<file path="src/rtl/seed_enable_sequencer_pkg.sv">
// seed_pkg: shared state encodings, fault codes and default timing for the seed-laser sequencer.
package seed_pkg;

    localparam int CNT_W_DEF          = 16;
    localparam int SETTLE_CYCLES_DEF  = 10000;
    localparam int TIMEOUT_CYCLES_DEF = 1000;

    localparam logic [2:0] SEQ_IDLE     = 3'd0;
    localparam logic [2:0] SEQ_CFG_DAC  = 3'd1;
    localparam logic [2:0] SEQ_WAIT_DAC = 3'd2;
    localparam logic [2:0] SEQ_CFG_DDS  = 3'd3;
    localparam logic [2:0] SEQ_WAIT_DDS = 3'd4;
    localparam logic [2:0] SEQ_SETTLE   = 3'd5;
    localparam logic [2:0] SEQ_ACTIVE   = 3'd6;
    localparam logic [2:0] SEQ_FAULT    = 3'd7;

    localparam logic [1:0] FAULT_NONE = 2'b00;
    localparam logic [1:0] FAULT_OC   = 2'b01;
    localparam logic [1:0] FAULT_DAC  = 2'b10;
    localparam logic [1:0] FAULT_DDS  = 2'b11;

endpackage

</file>
<file path="src/rtl/seed_enable_sequencer_timer.sv">
// seq_timer: loadable saturating up-counter with clear and terminal-count compare.
module seq_timer #(
    parameter int CNT_W = 16
) (
    input  logic             clk,
    input  logic             rst,
    input  logic             clr,
    input  logic             load,
    input  logic [CNT_W-1:0] load_val,
    input  logic             inc,
    input  logic [CNT_W-1:0] term,
    output logic             hit
);

    logic [CNT_W-1:0] count;

    always_ff @(posedge clk) begin
        if (rst || clr)
            count <= '0;
        else if (load)
            count <= load_val;
        else if (inc && count != '1)
            count <= count + CNT_W'(1);
    end

    assign hit = count == term;

endmodule

</file>
<file path="src/rtl/seed_enable_sequencer.sv">
// seed_enable_sequencer: DAC gain load -> DDS config load -> settle -> laser enable, with latched faults.
module seed_enable_sequencer
    import seed_pkg::*;
#(
    parameter int CNT_W          = CNT_W_DEF,
    parameter int SETTLE_CYCLES  = SETTLE_CYCLES_DEF,
    parameter int TIMEOUT_CYCLES = TIMEOUT_CYCLES_DEF
) (
    input  logic       clk,
    input  logic       rst,
    input  logic       enable_req,
    input  logic       fault_clear,
    input  logic       over_current,
    input  logic       dac_done,
    input  logic       dds_done,
    output logic       dac_update_req,
    output logic       dds_update_req,
    output logic       laser_enable,
    output logic       fault_latched,
    output logic [1:0] fault_code,
    output logic [2:0] seq_state
);

    localparam logic [CNT_W-1:0] SETTLE_TERM  = CNT_W'(SETTLE_CYCLES - 1);
    localparam logic [CNT_W-1:0] TIMEOUT_TERM = CNT_W'(TIMEOUT_CYCLES - 1);

    logic [2:0]       state, next;
    logic [1:0]       cause;
    logic [CNT_W-1:0] term;
    logic             hit, clr;

    // one shared counter: timeout in the WAIT states, settle time in SETTLE
    assign term = (state == SEQ_SETTLE) ? SETTLE_TERM : TIMEOUT_TERM;
    assign clr  = state == SEQ_CFG_DAC || state == SEQ_CFG_DDS || (state != SEQ_SETTLE && next == SEQ_SETTLE);

    seq_timer #(.CNT_W(CNT_W)) u_timer (
        .clk      (clk),
        .rst      (rst),
        .clr      (clr),
        .load     (1'b0),
        .load_val ('0),
        .inc      (1'b1),
        .term     (term),
        .hit      (hit)
    );

    // done beats a coincident timeout; over_current and enable drop beat everything
    always_comb begin
        next  = state;
        cause = FAULT_NONE;
        if (state == SEQ_FAULT)
            next = (fault_clear && !over_current && !enable_req) ? SEQ_IDLE : SEQ_FAULT;
        else if (over_current) begin
            next  = SEQ_FAULT;
            cause = FAULT_OC;
        end
        else if (!enable_req)
            next = SEQ_IDLE;
        else
            case (state)
                SEQ_IDLE:     next = SEQ_CFG_DAC;
                SEQ_CFG_DAC:  next = SEQ_WAIT_DAC;
                SEQ_WAIT_DAC: begin
                    next  = dac_done ? SEQ_CFG_DDS : hit ? SEQ_FAULT : SEQ_WAIT_DAC;
                    cause = (!dac_done && hit) ? FAULT_DAC : FAULT_NONE;
                end
                SEQ_CFG_DDS:  next = SEQ_WAIT_DDS;
                SEQ_WAIT_DDS: begin
                    next  = dds_done ? SEQ_SETTLE : hit ? SEQ_FAULT : SEQ_WAIT_DDS;
                    cause = (!dds_done && hit) ? FAULT_DDS : FAULT_NONE;
                end
                SEQ_SETTLE:   next = hit ? SEQ_ACTIVE : SEQ_SETTLE;
                default:      next = state;
            endcase
    end

    always_ff @(posedge clk) begin
        if (rst) begin
            state          <= SEQ_IDLE;
            dac_update_req <= 1'b0;
            dds_update_req <= 1'b0;
            laser_enable   <= 1'b0;
            fault_latched  <= 1'b0;
            fault_code     <= FAULT_NONE;
        end else begin
            state          <= next;
            dac_update_req <= state == SEQ_CFG_DAC && next == SEQ_WAIT_DAC;
            dds_update_req <= state == SEQ_CFG_DDS && next == SEQ_WAIT_DDS;
            laser_enable   <= next == SEQ_ACTIVE;
            fault_latched  <= next == SEQ_FAULT;
            fault_code     <= (state == SEQ_FAULT) ? ((next == SEQ_IDLE) ? FAULT_NONE : fault_code) : cause;
        end
    end

    assign seq_state = state;

endmodule

</file>
<file path="config.mk">
export PLATFORM = ihp-sg13g2
export DESIGN_NAME = seed_enable_sequencer
export DESIGN_NICKNAME = d
export VERILOG_FILES = /design/src/rtl/seed_enable_sequencer_pkg.sv /design/src/rtl/seed_enable_sequencer_timer.sv /design/src/rtl/seed_enable_sequencer.sv
export SDC_FILE = /design/constraint.sdc
export NUM_CORES = 1
export LEC_CHECK = 0
export BUFFER_PORTS_ARGS = -buffer_cell sg13g2_buf_1
export CORE_MARGIN = 20
export CORE_UTILIZATION = 63
export CTS_BUF_LIST = sg13g2_buf_16
export DETAILED_ROUTE_END_ITERATION = 16
export GPL_TIMING_DRIVEN = 0
export MAX_ROUTING_LAYER = Metal4
export PLACE_DENSITY = 0.95
export SETUP_SLACK_MARGIN = 0.4
export SLEW_MARGIN = 15
export SYNTH_ARGS = -nofsm -noshare
export SYNTH_HDL_FRONTEND = slang
export SYNTH_SLANG_ARGS = --single-unit
</file>
<file path="constraint.sdc">
create_clock -name clk -period 2.2 [get_ports clk]
set_input_delay 0.11 -clock clk [delete_from_list [all_inputs] [get_ports clk]]
set_output_delay 0.11 -clock clk [all_outputs]
set_load 0.05 [all_outputs]
</file>
Word level (Yosys, flattened, before mapping)
Cells that the tools add are included.
{"block": "op_classes", "reduce_logical": 16, "eq_ne": 15, "mux": 18, "addsub": 1}
{"cell": "3-bit == test, second input constant", "n": 7}
{"cell": "2-bit two-way mux", "n": 9}
{"cell": "3-bit two-way mux", "n": 6}
{"cell": "3-bit case mux with 6 select lines", "n": 1}
{"cell": "16-bit by 1-bit adder with 16-bit output, second input constant", "n": 1}
{"cell": "16-bit by 14-bit == test with 1-bit output", "n": 1}
{"cell": "16-bit != test, second input constant", "n": 1}
{"cell": "14-bit two-way mux", "n": 1}
{"cell": "3-bit by 2-bit == test with 1-bit output, second input constant", "n": 3}
{"cell": "1-bit logical AND", "n": 7}
{"cell": "3-bit logical NOT", "n": 2}
{"cell": "1-bit logical NOT", "n": 4}
{"cell": "2-bit case mux with 2 select lines", "n": 1}
{"cell": "3-bit by 1-bit == test with 1-bit output, second input constant", "n": 1}
{"cell": "1-bit logical OR", "n": 3}
{"cell": "3-bit != test, second input constant", "n": 1}
{"cell": "2-bit by 1-bit != test with 1-bit output, second input constant", "n": 1}
{"block": "word_totals", "out_inout_bits": 9, "ff_bits": 25}

Depth between registers and ports, before layout
Gate-level depths: netlist of run 1.
{"block": "logic_depth", "word_depth": 13, "mapped_depth": 9, "mapped_depth_nobuf": 6}

By module
From an unflattened synthesis of run 1, not the netlist that was laid out.
{"block": "unflattened", "hier_cells": 214, "hier_area_um2": 3120.8}
{"mod": "seq_timer", "n_inst": 1, "cells_each": 145, "area_per_inst_um2": 2086.6}
{"mod": "seed_enable_sequencer", "n_inst": 1, "cells_each": 69, "area_per_inst_um2": 1034.2}

Worst setup path before layout of run 1
OpenSTA, ideal clock, no wires.
{"block": "synth_timing", "path_kind": "register to register", "start": "register state[0], in the netlist seq_state[0]", "end": "register u_timer.count[1]", "required_ns": 2.075, "path_stages_with_launch": 9, "setup_slack_ns": 0.791, "setup_time_ns": 0.125, "t_arrival_ns": 1.284, "path_buffers": 2, "cell_sequence": "dfrbpq_1 nand3b_1 or4_1 a21o_1 o21ai_1 a22oi_1 buf_4 buf_16 nor3_2"}
{"block": "synth_between", "elab_chain_len": 13, "elab_cells_between_ends": 24, "cone_classes": "eq/ne: 9; mux: 10; reduce/logical: 5"}
{"item": "start, declared", "line": "seed_enable_sequencer.sv:27", "source": "logic [2:0] state, next;"}
{"item": "start signal, assigned", "line": "seed_enable_sequencer.sv:86", "source": "state <= next;"}
{"item": "3-bit == test", "line": "seed_enable_sequencer.sv:33, seed_enable_sequencer.sv:60"}
{"item": "14-bit two-way mux", "line": "seed_enable_sequencer.sv:33", "source": "assign term = (state == SEQ_SETTLE) ? SETTLE_TERM : TIMEOUT_TERM;"}
{"item": "16-bit by 14-bit == test with 1-bit output", "line": "seed_enable_sequencer_timer.sv:26", "source": "assign hit = count == term;"}
{"item": "2-bit two-way mux or 3-bit two-way mux (tied branches) (2 in a row)", "line": "seed_enable_sequencer.sv:69, seed_enable_sequencer.sv:64"}
{"item": "3-bit case mux with 6 select lines", "line": "seed_enable_sequencer.sv:60", "source": "case (state)"}
{"item": "3-bit two-way mux", "line": "seed_enable_sequencer.sv:57", "source": "else if (!enable_req)"}
{"item": "3-bit two-way mux", "line": "seed_enable_sequencer.sv:53", "source": "else if (over_current) begin"}
{"item": "3-bit two-way mux", "line": "seed_enable_sequencer.sv:51", "source": "if (state == SEQ_FAULT)"}
{"item": "3-bit == test", "line": "seed_enable_sequencer.sv:34", "source": "assign clr = state == SEQ_CFG_DAC || state == SEQ_CFG_DDS || (state != SEQ_SETTLE && next == SEQ_SETTLE);"}
{"item": "1-bit logical AND", "line": "seed_enable_sequencer.sv:34"}
{"item": "1-bit logical OR (*)", "line": "seed_enable_sequencer.sv:34"}
{"item": "1-bit logical OR (*)", "line": "seed_enable_sequencer_timer.sv:18", "source": "if (rst || clr)"}
{"item": "end signal, assigned", "line": "seed_enable_sequencer_timer.sv:21", "source": "count <= load_val;"}
{"item": "end signal, assigned", "line": "seed_enable_sequencer_timer.sv:23", "source": "count <= count + CNT_W'(1);"}
{"item": "end, declared", "line": "seed_enable_sequencer_timer.sv:15", "source": "logic [CNT_W-1:0] count;"}
Mark *: on every way between the ends. The rest lies on a longest branch, timed or not.
A chain may end at the register's enable or synchronous reset.

Worst setup path after layout of run 1
{"block": "layout_timing", "start": "register state[2], in the netlist seq_state[2]", "end": "register u_timer.count[1]"}
The elaborated chain is that of the path after synthesis.

==> results of run 1 <==
metrics by stage:
step                      worst slack [ps]  util, %  cell area (sq um)
after floorplan                        791        -               2840
after global placement                 748     75.0               2940
after detailed placement               520     76.1               2980
after CTS                              447     82.3               3230
after global routing                   459     82.8               3240
final                                  570     82.8               3240
worst min path at each step:
stage | startpoint | to | depth (start not counted)
2_1_floorplan | enable_req | dac_update_req$_SDFF_PP0_ | 2
3_3_place_gp | u_timer.count[6]$_SDFFE_PP0P_ | u_timer.count[6]$_SDFFE_PP0P_ | 2
3_5_place_dp | rst | seq_state[1]$_SDFF_PP0_ | 2
4_1_cts | rst | seq_state[1]$_SDFF_PP0_ | 2
5_1_grt | rst | seq_state[1]$_SDFF_PP0_ | 2
6_report | rst | seq_state[1]$_SDFF_PP0_ | 2
cell families after synthesis:
family,after synthesis,share of synthesized area [%]
and+or+nand+nor,95,33.9
AOI/OAI and AO/OA,30,11.1
DFF,25,46.0
buffers and inverters,18,5.93
xor gates and xnor gates,4,2.18
muxes,1,0.681
other,1,0.273
repair_timing:
item | in CTS | in global routing
gates resized for setup | 0 | 1
hold buffers | 0 | 0
setup buffers | 0 | 2
endpoints found under the setup margin | 0 | 8
sequential cells by signal (all words and copies together) (netlist names):
name,count
dac_update_req,1
dds_update_req,1
fault_code,2
fault_latched,1
laser_enable,1
seq_state,3
u_timer.count,16
worst register-to-register path, delay by kind of cell (launching register included):
family                 cells  stage delay [ps]
AO/OA/AOI/OAI              1              110
buffers and inverters      5              540
flip-flops                 1              190
AND/OR/NAND/NOR            5              650
cells in the mapped netlist, types with 2 or more instances:
cell type / count
nor2b_1: 5
buf_1: 4
nand4_1: 3
o21ai_1: 8
and3_1: 6
or4_1: 2
nand2b_1: 6
and4_1: 2
a21oi_1: 12
or2_1: 3
and2_1: 4
nor3_1: 15
a21o_1: 3
a22oi_1: 7
nor4_1: 7
nor2_1: 24
nand2_1: 7
inv_1: 11
xnor2_1: 3
dfrbpq_1: 25
nand3_1: 6
area by class of cell:
| class | count | area (sq um) | area share (%) |
|---|---|---|---|
| Clock buffer | 5 | 227 | 6.99 |
| Timing Repair Buffer | 22 | 163 | 5.03 |
| Clock inverter | 3 | 16.3 | 0.503 |
| Tie cell | 25 | 181 | 5.59 |
| Buffer | 7 | 98.0 | 3.02 |
| Inverter | 11 | 59.9 | 1.85 |
| Multi-Input combinational cell | 130 | 1270 | 39.3 |
| Sequential cell | 25 | 1220 | 37.8 |
per-layer routing:
layer,global-route usage (%),wire (um),vias up
Metal1,-,-,718
Metal2,18.6,2490,579
Metal3,8.07,1750,109
Metal4,0.675,504,0
Metal5,-,0,-
where the power goes:
part	switching (uW)	total, uW	internal [uW]
Combinational	64.2	102	37.5
Sequential	7.96	644	636
Clock	131	466	335
Total	203	1210	1010
cell usage in the layout (no fill, tap or decap), types with 4 or more instances in the layout:
master and n:
nor2_1 24, a22oi_1 7, nand2b_1 6, o21ai_1 8
nand3_1 6, buf_1 24, dfrbpq_1 25, tiehi 25
a21oi_1 12, and3_1 6, nor4_1 7, nor3_1 15
nor2b_1 5, nand2_1 7, and2_1 4, inv_1 14
buf_16 6
==> reports/metrics.yaml, run 1 <==
reg2regPathDepth: 11
num_rows: 16
gr-total-overflow: 0
drv_slew: 0
synth_top_area_share_pct: 46.0
core_sq_um: 3920
synth_area_sq_um: 2660
synth.top_cells.by_area: "dfrbpq_1 46%, nor2_1 6.5%, nor3_1 5.1%"
wl_um: 4740
clk_pin_slew_ps: 20
crit_fanout: 8
slew_headroom_pct: 90.8
antenna_left: 0
timing.rr.end: "u_timer.count[1]$_SDFFE_PP0P_"
fin_skew_ps: 0.642
vdd_drop_max_mv: 1.98
fin_cells: 228
cp_top_family: "simple AND/OR/NAND/NOR gates"
die_area_sq_um: 11000
hold_viol_final: 0
drv_fanout: 0
ys_ff_latch: 25
critical_path_buf_inv_count: 5
seq_area_frac_synth_pct: 46.0
cts_buffers: 5
status: "finished, final reports clean"
cts_root_buf: "buf_16"
cp.depth: 11
antenna_cells: 0
setup_tns_ps: 0
total_power_uw: 1210
grt_start_max_net_pins: 9
drc: 0
dr.pass1.iters: 4
cts_tree: "built"
fill_cells: 146
insertion_delay_ps: 130
crit-reg2reg-launch: "seq_state[2]$_SDFF_PP0_"
post-route-period-util_pct: 74.1
cts_max_level: 2
cts_buffer_depth: 2
fmax_mhz: 614
grt_pass1_vias: 1293
synth_flop_cell: "dfrbpq_1"
grt_usage_pct: 8.99
rrSetupSlack_ps: 570
drive_gt1_share_pct: 5.70
critPathMaxStageDelay_ps: 190
io_buffers: 14
cp.required_ps: 2200
yosysWarnings: 1
crit_start: "seq_state[2]$_SDFF_PP0_"
cp-start-kind: "flop"
synth_top_area_cell: "dfrbpq_1"
post_synth_num_cell_types: 32
p_per_area_nw_per_um2: 373
crit_top_cell: "buf_2"
holdWs_ps: 131
rsz0062_at_grt: "no"
vias_per_cell: 6.17
gp_congestion: 0.575
placed_cells: 218
area_delta_synth_final_pct: 21.8
syn-mean-instance-area_sq_um: 15.3
syn_inst: 174
holdCritPathClass: "input port to flop"
grt_pass1_wl_um: 7910
die_x_um: 105
finalCriticalPeriod_ps: 1630
worstPathCellList: "buf_2, buf_1, nor2b_1, nor3_1, or3_1, nor4_1, a22oi_1, buf_4, buf_16, buf_2, nor3_2"
cp-endpoint: "u_timer.count[1]$_SDFFE_PP0P_"
tap_cells: 0
finalSetupViolCount: 0
drv_cap: 0
slowest_stage: "dfrbpq_1"
critical_path_class: "flop to flop"
die_y_um: 105
hpwlAfterDp_um: 3690
p_leak_uw: 0.0637
crit_arrival_ps: 1630
worst_pin_slew_ps: 230
start_util_pct: 68.0
antenna_found_initial: 0
final_nets: 234
ios: 16
num_vias: 1406
setup.worst_path.end_class: "flop"
wl_per_cell_um: 20.8
drt_iter0_drc: 142
clkSinkCount: 25
Note: power is estimated with default switching activity, not from simulation.
==> inputs of run 2 (changes only) <==
--- a/config.mk
+++ b/config.mk
@@ -5,14 +5,15 @@
 export SDC_FILE = /design/constraint.sdc
 export NUM_CORES = 1
 export LEC_CHECK = 0
+export ABC_AREA = 1
 export BUFFER_PORTS_ARGS = -buffer_cell sg13g2_buf_1
 export CORE_MARGIN = 20
-export CORE_UTILIZATION = 63
+export CORE_UTILIZATION = 58
 export CTS_BUF_LIST = sg13g2_buf_16
 export DETAILED_ROUTE_END_ITERATION = 16
 export GPL_TIMING_DRIVEN = 0
 export MAX_ROUTING_LAYER = Metal4
-export PLACE_DENSITY = 0.95
+export PLACE_DENSITY = 0.9
 export SETUP_SLACK_MARGIN = 0.4
 export SLEW_MARGIN = 15
 export SYNTH_ARGS = -nofsm -noshare
==> constraint.sdc (replaced) <==
create_clock -name clk -period 1.55 [get_ports clk]
set_input_delay 0.0775 -clock clk [delete_from_list [all_inputs] [get_ports clk]]
set_output_delay 0.0775 -clock clk [all_outputs]
set_load 0.05 [all_outputs]
==> run 2 against run 1 <==
Net effect:
- the flow now finishes with violations (negative setup slack)
- critical path depth increased by 4
- sequential cell count unchanged
- combinational power increased by 110%
- total power increased by 49%
- register-to-register slack got worse by 810 ps
- wire length increased by 82%
- sequential share of layout area decreased by 7.4 points
- highest routed layer unchanged
- largest cell class unchanged
- design area increased by 27%
- critical path type unchanged
==> reports/metrics.yaml, run 2 <==
cts_buffer_depth: 2  # unchanged
area_delta_synth_final_pct: 51.1  # was 21.8%
num_vias: 1923  # was 1,406
hold_viol_final: 0  # unchanged
switching_power_uw: 345  # was 203 uW
ios: 16  # unchanged
synthTopCellsByCount: "37 x nand2_1, 25 x dfrbpq_1, 25 x inv_1"  # was 25 x dfrbpq_1, 24 x nor2_1, 15 x nor3_1
crit_arrival_ps: 1790  # was 1630 ps
die_x_um: 109  # was 105 um
vias_per_cell: 6.22  # was 6.17
num_rows: 17  # was 16
largest_register_ff_count: 16  # unchanged
drt_iter0_drc: 170  # was 142
synth_top_area_share_pct: 45.0  # was 46.0%
core_sq_um: 4380  # was 3920 sq um
grt_pass1_wl_um: 12300  # was 7910 um
antenna_cells: 0  # unchanged
violations: "negative setup slack"
regMostFlops: "u_timer.count"  # unchanged
slew_headroom_pct: 87.8  # was 90.8%
finalCriticalPeriod_ps: 1790  # was 1630 ps
insertion_delay_ps: 140  # was 130 ps
wl_per_cell_um: 28.0  # was 20.8 um
crit-reg2reg-launch: "u_timer.count[3]$_SDFFE_PP0P_"  # was seq_state[2]$_SDFF_PP0_
drc: 0  # unchanged
stdcell_area_sq_um: 4110  # was 3240 sq um
cts_max_level: 2  # unchanged
holdWs_ps: 150  # was 131 ps
cts_root_buf: "buf_16"  # unchanged
drv_fanout: 0  # unchanged
drive_gt1_share_pct: 31.4  # was 5.70%
swShare_pct: 19.1  # was 16.8%
cts_buffers: 5  # unchanged
start_util_pct: 62.1  # was 68.0%
status: "finished with violations"  # was finished, final reports clean
cellInternalPower_uw: 1460  # was 1010 uW
clkSinkCount: 25  # unchanged
tap_cells: 0  # unchanged
crit_fanout: 6  # was 8
yosysWarnings: 1  # unchanged
fin_skew_ps: 4.54  # was 0.642 ps
fin_cells: 309  # was 228
antenna_found_initial: 0  # unchanged
drv_cap: 0  # unchanged
clk_pin_slew_ps: 20  # about the same
worst_pin_slew_ps: 305  # was 230 ps
setup_ws_ps: -239  # was 570 ps
power_frac_seq_pct: 50.5  # was 53.1%
final_cell_mix: "73 x buf_1, 27 x inv_1, 25 x tiehi"  # was 25 x dfrbpq_1, 25 x tiehi, 24 x nor2_1, 24 x buf_1, 15 x nor3_1
fmax_mhz: 559  # was 614 MHz
post_synth_num_cell_types: 25  # was 32
grt_start_max_net_pins: 9  # unchanged
placed_cells: 231  # was 218
cts_tree: "built"  # unchanged
ys_ff_latch: 25  # unchanged
io_buffers: 15  # was 14
wl_um: 8640  # was 4740 um
dr.pass1.iters: 4  # unchanged
synth_most_common_cell: "nand2_1"  # was dfrbpq_1
fin_util_pct: 93.9  # was 82.8%
die_area_sq_um: 11800  # was 11,000 sq um
cp-start-kind: "flop"  # unchanged
gr-total-overflow: 0  # unchanged
crit_start: "u_timer.count[3]$_SDFFE_PP0P_"  # was seq_state[2]$_SDFF_PP0_
hold_buffers: 0  # unchanged
seq_area_frac_synth_pct: 45.0  # was 46.0%
synth_top_area_cell: "dfrbpq_1"  # unchanged
clkPwrFrac_pct: 37.8  # was 38.5%
final_common_cell: "buf_1"
vdd_drop_max_mv: 8.25  # was 1.98 mV
synth.top_cells.by_area: "dfrbpq_1 45%, nand2_1 9.9%, nor3_2 8.4%"  # was dfrbpq_1 46%, nor2_1 6.5%, nor3_1 5.1%
critical_path_class: "flop to flop"  # unchanged
rsz0062_at_grt: "yes"  # was no
cp.required_ps: 1550  # was 2200 ps
syn_inst: 190  # was 174
synth_area_sq_um: 2720  # was 2660 sq um
share_comb_of_total_power_pct: 11.6  # was 8.4%
place_area_sq_um: 3030  # was 2980 sq um
holdCritPathClass: "input port to flop"  # unchanged
grt_usage_pct: 13.1  # was 8.99%
total_power_uw: 1800  # was 1210 uW
drv_slew: 0  # unchanged
post-route-period-util_pct: 115  # was 74.1%
syn-mean-instance-area_sq_um: 14.3  # was 15.3 sq um
antenna_left: 0  # unchanged
p_per_area_nw_per_um2: 439  # was 373 nW/um^2
gp_congestion: 0.580  # was 0.575
setup.worst_path.end_class: "flop"  # unchanged
p_leak_uw: 0.0612  # was 0.0637 uW
final_nets: 315  # was 234
hpwlAfterDp_um: 3300  # was 3690 um
synth_flop_cell: "dfrbpq_1"  # unchanged
rrSetupSlack_ps: -240  # was 570 ps
die_y_um: 109  # was 105 um
finalSetupViolCount: 18  # was 0
grt_pass1_vias: 1830  # was 1,293
hold_start: "rst"  # unchanged
-- run 2: path summary, 6_finish.rpt --
path	end	cells past startpoint
setup reg to reg	u_timer.count[5]$_SDFFE_PP0P_	15
hold / removal	fault_code[0]$_SDFFE_PP0P_	2
hold reg to reg	fault_code[1]$_SDFFE_PP0P_	2
setup / recovery	u_timer.count[5]$_SDFFE_PP0P_	15
-- run 2: layout make-up --
cell class                      count  area [sq um]
Multi-Input combinational cell    135          1470
Sequential cell                    25          1250
Timing Repair Buffer               87           778
Fill cell                          84           269
Clock buffer                        5           227
Tie cell                           25           181
Inverter                           27           156
Buffer                              2          30.8
Clock inverter                      3          16.3
-- run 2: power by group through the flow --
stage,clock (uW),sequential (uW),combinational (uW)
floorplan,0,932,73.7
global placement,0,915,114
detailed placement,0,915,118
CTS,686,909,158
global route,708,912,219
finish,683,911,210
-- run 2: routing by layer --
layer   wire [um]  global-route usage [%]  share of wire (%)  vias to the layer above
Metal5          0                       -                  0                        -
Metal4       1260                    1.90                 15                        0
Metal3       3490                    12.7                 40                      202
Metal2       3890                    24.8                 45                      877
Metal1          -                       -                  -                      844
-- run 2: kinds of logic (layout without fill, tap and decap cells) --
group | count (synthesis) | count (layout) | synth area share [%]
AOI/OAI and AO/OA | 9 | 9 | 3.00
xor gates and xnor gates | 8 | 8 | 4.27
and+or+nand+nor | 118 | 118 | 40.8
buffers and inverters | 29 | 124 | 6.67
DFF | 25 | 25 | 45.0
other | 1 | 25 | 0.267
-- run 2: timing repair --
item,CTS,global route
resized for setup,34,31
endpoints found under the setup margin,23,25
pin swaps,26,22
setup buffers,58,12
-- run 2: critical path: stages (launching register included) --
cell and delay, ps:
dfrbpq_1 230, inv_1 110, nor3_2 110, nand3_1 130, nand2_2 80, buf_1 90, nand2_2 100, buf_1 100
nand3b_1 50, nand2_2 60, nand2_2 60, nand3_1 160, nor2_2 140, buf_2 120, buf_8 80, nor3_1 40
-- run 2: per-stage QoR --
stage | setup slack [ps] | TNS (ps)
2_1_floorplan | 158 | 0
3_3_place_gp | 44.3 | 0
3_5_place_dp | -205 | -1580
4_1_cts | 91.4 | 0
5_1_grt | -318 | -5290
6_report | -239 | -3670
==> inputs of run 3 (changes only) <==
==> constraint.sdc (replaced) <==
create_clock -name clk -period 1.7 [get_ports clk]
set_input_delay 0.085 -clock clk [delete_from_list [all_inputs] [get_ports clk]]
set_output_delay 0.085 -clock clk [all_outputs]
set_load 0.05 [all_outputs]
==> run 3 against run 2 <==
Net effect:
- the run now ends clean
- clock power decreased by 10%
- final cell count shrank 12%
- critical path type unchanged
- die area unchanged
- wire length shrank 20%
- total power is 11% lower
- critical endpoint is now fault_code[1]$_SDFFE_PP0P_
- setup slack better by 250 ps
- largest power group unchanged
- sequential power decreased by 9.2%
- combinational power fell by 20%
- first-iteration DRC count fell by 12%
- hold slack got worse by 9.5 ps
==> reports/metrics.yaml, run 3 (synthesized netlist as in run 2, its figures left out) <==
status: "finished, final reports clean"  # was finished with violations
dp_slack_ps: -83.0  # was -205 ps
final_common_cell: "buf_1"  # unchanged
regMostFlops: "u_timer.count"  # unchanged
clkPwrFrac_pct: 38.2  # was 37.8%
die_x_um: 109  # unchanged
grt_start_max_net_pins: 9  # unchanged
core_sq_um: 4380  # unchanged
share_comb_of_total_power_pct: 10.4  # was 11.6%
cts_tree: "built"  # unchanged
crit_fanout: 5  # was 6
slowest_stage: "dfrbpq_2"  # was dfrbpq_1
switching_power_uw: 297  # was 345 uW
clkSinkCount: 25  # unchanged
grt.metal4_usage_pct: 0.566  # was 1.90%
drv_fanout: 0  # unchanged
clk_pin_slew_ps: 20  # about the same
cts_root_buf: "buf_16"  # unchanged
cts_buffers: 5  # unchanged
worstPathCellList: "nand2_1, nor2_1, nand2_1, nor3_2, buf_1, nand3_1, buf_1, buf_1, buf_1, buf_1, buf_2, nand2_2, nand3_1, a21oi_1"  # was inv_1, nor3_2, nand3_1, nand2_2, buf_1, nand2_2, buf_1, nand3b_1, nand2_2, nand2_2, nand3_1, nor2_2, buf_2, buf_8, nor3_1
vdd_drop_max_mv: 7.47  # was 8.25 mV
critical_path_buf_inv_count: 6  # was 5
hpwlAfterDp_um: 3380  # was 3300 um
rsz0062_at_grt: "yes"  # unchanged
tap_cells: 0  # unchanged
dr.pass1.iters: 5  # was 4
cts_buffer_depth: 2  # unchanged
drc: 0  # unchanged
cellInternalPower_uw: 1310  # was 1460 uW
critPathMaxStageDelay_ps: 210  # was 230 ps
critical_path_class: "flop to flop"  # unchanged
total_power_uw: 1610  # was 1800 uW
die_y_um: 109  # unchanged
num_rows: 17  # unchanged
fin_util_pct: 84.2  # was 93.9%
final_nets: 277  # was 315
grt_pass1_vias: 1560  # was 1,830
wl_per_cell_um: 25.6  # was 28.0 um
rrSetupSlack_ps: 10  # was -240 ps
setup.worst_path.end_class: "flop"  # unchanged
gp_congestion: 0.592  # was 0.580
worst_pin_slew_ps: 255  # was 305 ps
holdCritPathClass: "input port to flop"  # unchanged
finalCriticalPeriod_ps: 1690  # was 1790 ps
grt_use_metal3_pct: 9.89  # was 12.7%
reg2regPathDepth: 14  # was 15
num_vias: 1689  # was 1,923
io_buffers: 15  # unchanged
slew_headroom_pct: 89.8  # was 87.8%
crit_arrival_ps: 1700  # was 1790 ps
min_to: "seq_state[1]$_SDFF_PP0_"  # was fault_code[0]$_SDFFE_PP0P_
cp-start-kind: "flop"  # unchanged
crit-reg2reg-launch: "u_timer.count[8]$_SDFFE_PP0P_"  # was u_timer.count[3]$_SDFFE_PP0P_
gr-max-usage-layer: "Metal2"  # unchanged
cp_top_family: "simple AND/OR/NAND/NOR gates"  # unchanged
vias_per_cell: 6.23  # was 6.22
swShare_pct: 18.5  # was 19.1%
insertion_delay_ps: 130  # was 140 ps
wl_um: 6950  # was 8640 um
hold_start: "rst"  # unchanged
setup_ws_ps: 11.4  # was -239 ps
largest_register_ff_count: 16  # unchanged
area_delta_synth_final_pct: 35.5  # was 51.1%
gr-total-overflow: 0  # unchanged
die_area_sq_um: 11800  # unchanged
grt_usage_pct: 9.94  # was 13.1%
drv_cap: 0  # unchanged
use_metal2_pct: 19.4  # was 24.8%
fin_skew_ps: 2.32  # was 4.54 ps
timing.rr.end: "fault_code[1]$_SDFFE_PP0P_"  # was u_timer.count[5]$_SDFFE_PP0P_
hold_depth: 2  # unchanged
cp.required_ps: 1710  # was 1550 ps
crit_top_cell: "buf_1"  # was nand2_2
antenna_cells: 0  # unchanged
finalSetupViolCount: 0  # was 18
regArea_sq_um: 1240  # was 1250 sq um
fill_cells: 126  # was 84
power_frac_seq_pct: 51.4  # was 50.5%
fmax_mhz: 592  # was 559 MHz
p_per_area_nw_per_um2: 436  # was 439 nW/um^2
holdWs_ps: 140  # was 150 ps
drive_gt1_share_pct: 26.2  # was 31.4%
hold_viol_final: 0  # unchanged
start_util_pct: 62.1  # unchanged
post-route-period-util_pct: 99.3  # was 115%
cts_max_level: 2  # unchanged
p_leak_uw: 0.0783  # was 0.0612 uW
drv_slew: 0  # unchanged
grt_pass1_wl_um: 9660  # was 12,300 um
antenna_found_initial: 0  # unchanged
ios: 16  # unchanged
final_cell_mix: "42 x buf_1, 28 x nand2_1, 26 x inv_1"  # was 73 x buf_1, 27 x inv_1, 25 x tiehi
antenna_left: 0  # unchanged
multiInputGateArea_sq_um: 1400  # was 1470 sq um
drt_iter0_drc: 149  # was 170
-- run 3: changes by cell type in the layout (fill, tap and decap cells not counted), sizes merged --
cell / delta
buf: -38
-- run 3: how the worst max path moves through the flow --
| stage | start | endpoint | slack, ps | depth (start not counted) |
|---|---|---|---|---|
| 2_1_floorplan | seq_state[0]$_SDFF_PP0_ | u_timer.count[0]$_SDFFE_PP0P_ | 310 | 12 |
| 6_report | u_timer.count[8]$_SDFFE_PP0P_ | fault_code[1]$_SDFFE_PP0P_ | 10 | 14 |
| 3_3_place_gp | u_timer.count[12]$_SDFFE_PP0P_ | u_timer.count[10]$_SDFFE_PP0P_ | 190 | 13 |
| 5_1_grt | u_timer.count[4]$_SDFFE_PP0P_ | fault_code[1]$_SDFFE_PP0P_ | -110 | 15 |
| 3_5_place_dp | u_timer.count[12]$_SDFFE_PP0P_ | u_timer.count[12]$_SDFFE_PP0P_ | -80 | 14 |
| 4_1_cts | seq_state[1]$_SDFF_PP0_ | u_timer.count[12]$_SDFFE_PP0P_ | 250 | 14 |
-- run 3: layer usage --
metal | vias up | share of wire (%) | wire length [um]
Metal2 | 773 | 47 | 3300
Metal3 | 149 | 39 | 2670
Metal1 | 767 | - | -
Metal5 | - | 0 | 0
Metal4 | 0 | 14 | 974
-- run 3: area by class of cell --
cell class              instances  area share (%)
multi-input cells             135            38.0
plain buffers                   2           0.836
repair buffers                 49            11.7
flip-flops and latches         25            33.6
inverters                      27            4.28
clock buffers                   5            6.15
clock inverters                 3           0.443
tie cells                      25            4.92
-- run 3: timing repair --
action                     4_1_cts  5_1_grt
setup endpoints to repair       20       25
resized for setup               23       15
pin swaps                       17       15
setup buffers                   27        5
hold buffers                     0        0
-- run 3: stage by stage --
stage	std cells	setup TNS (ps)	cell area, sq um
after floorplan	214	0	2900
after global placement	229	0	3010
after detailed placement	231	-598	3020
after CTS	266	0	3590
after global routing	271	-1200	3690
final	271	0	3690
-- run 3: power groups by stage --
stage                     clock network [uW]  logic (uW)  registers, uW
after floorplan                            0        66.7            849
after global placement                     0         104            834
after detailed placement                   0         108            835
after CTS                                614         142            826
after global routing                     637         177            828
final                                    614         167            827
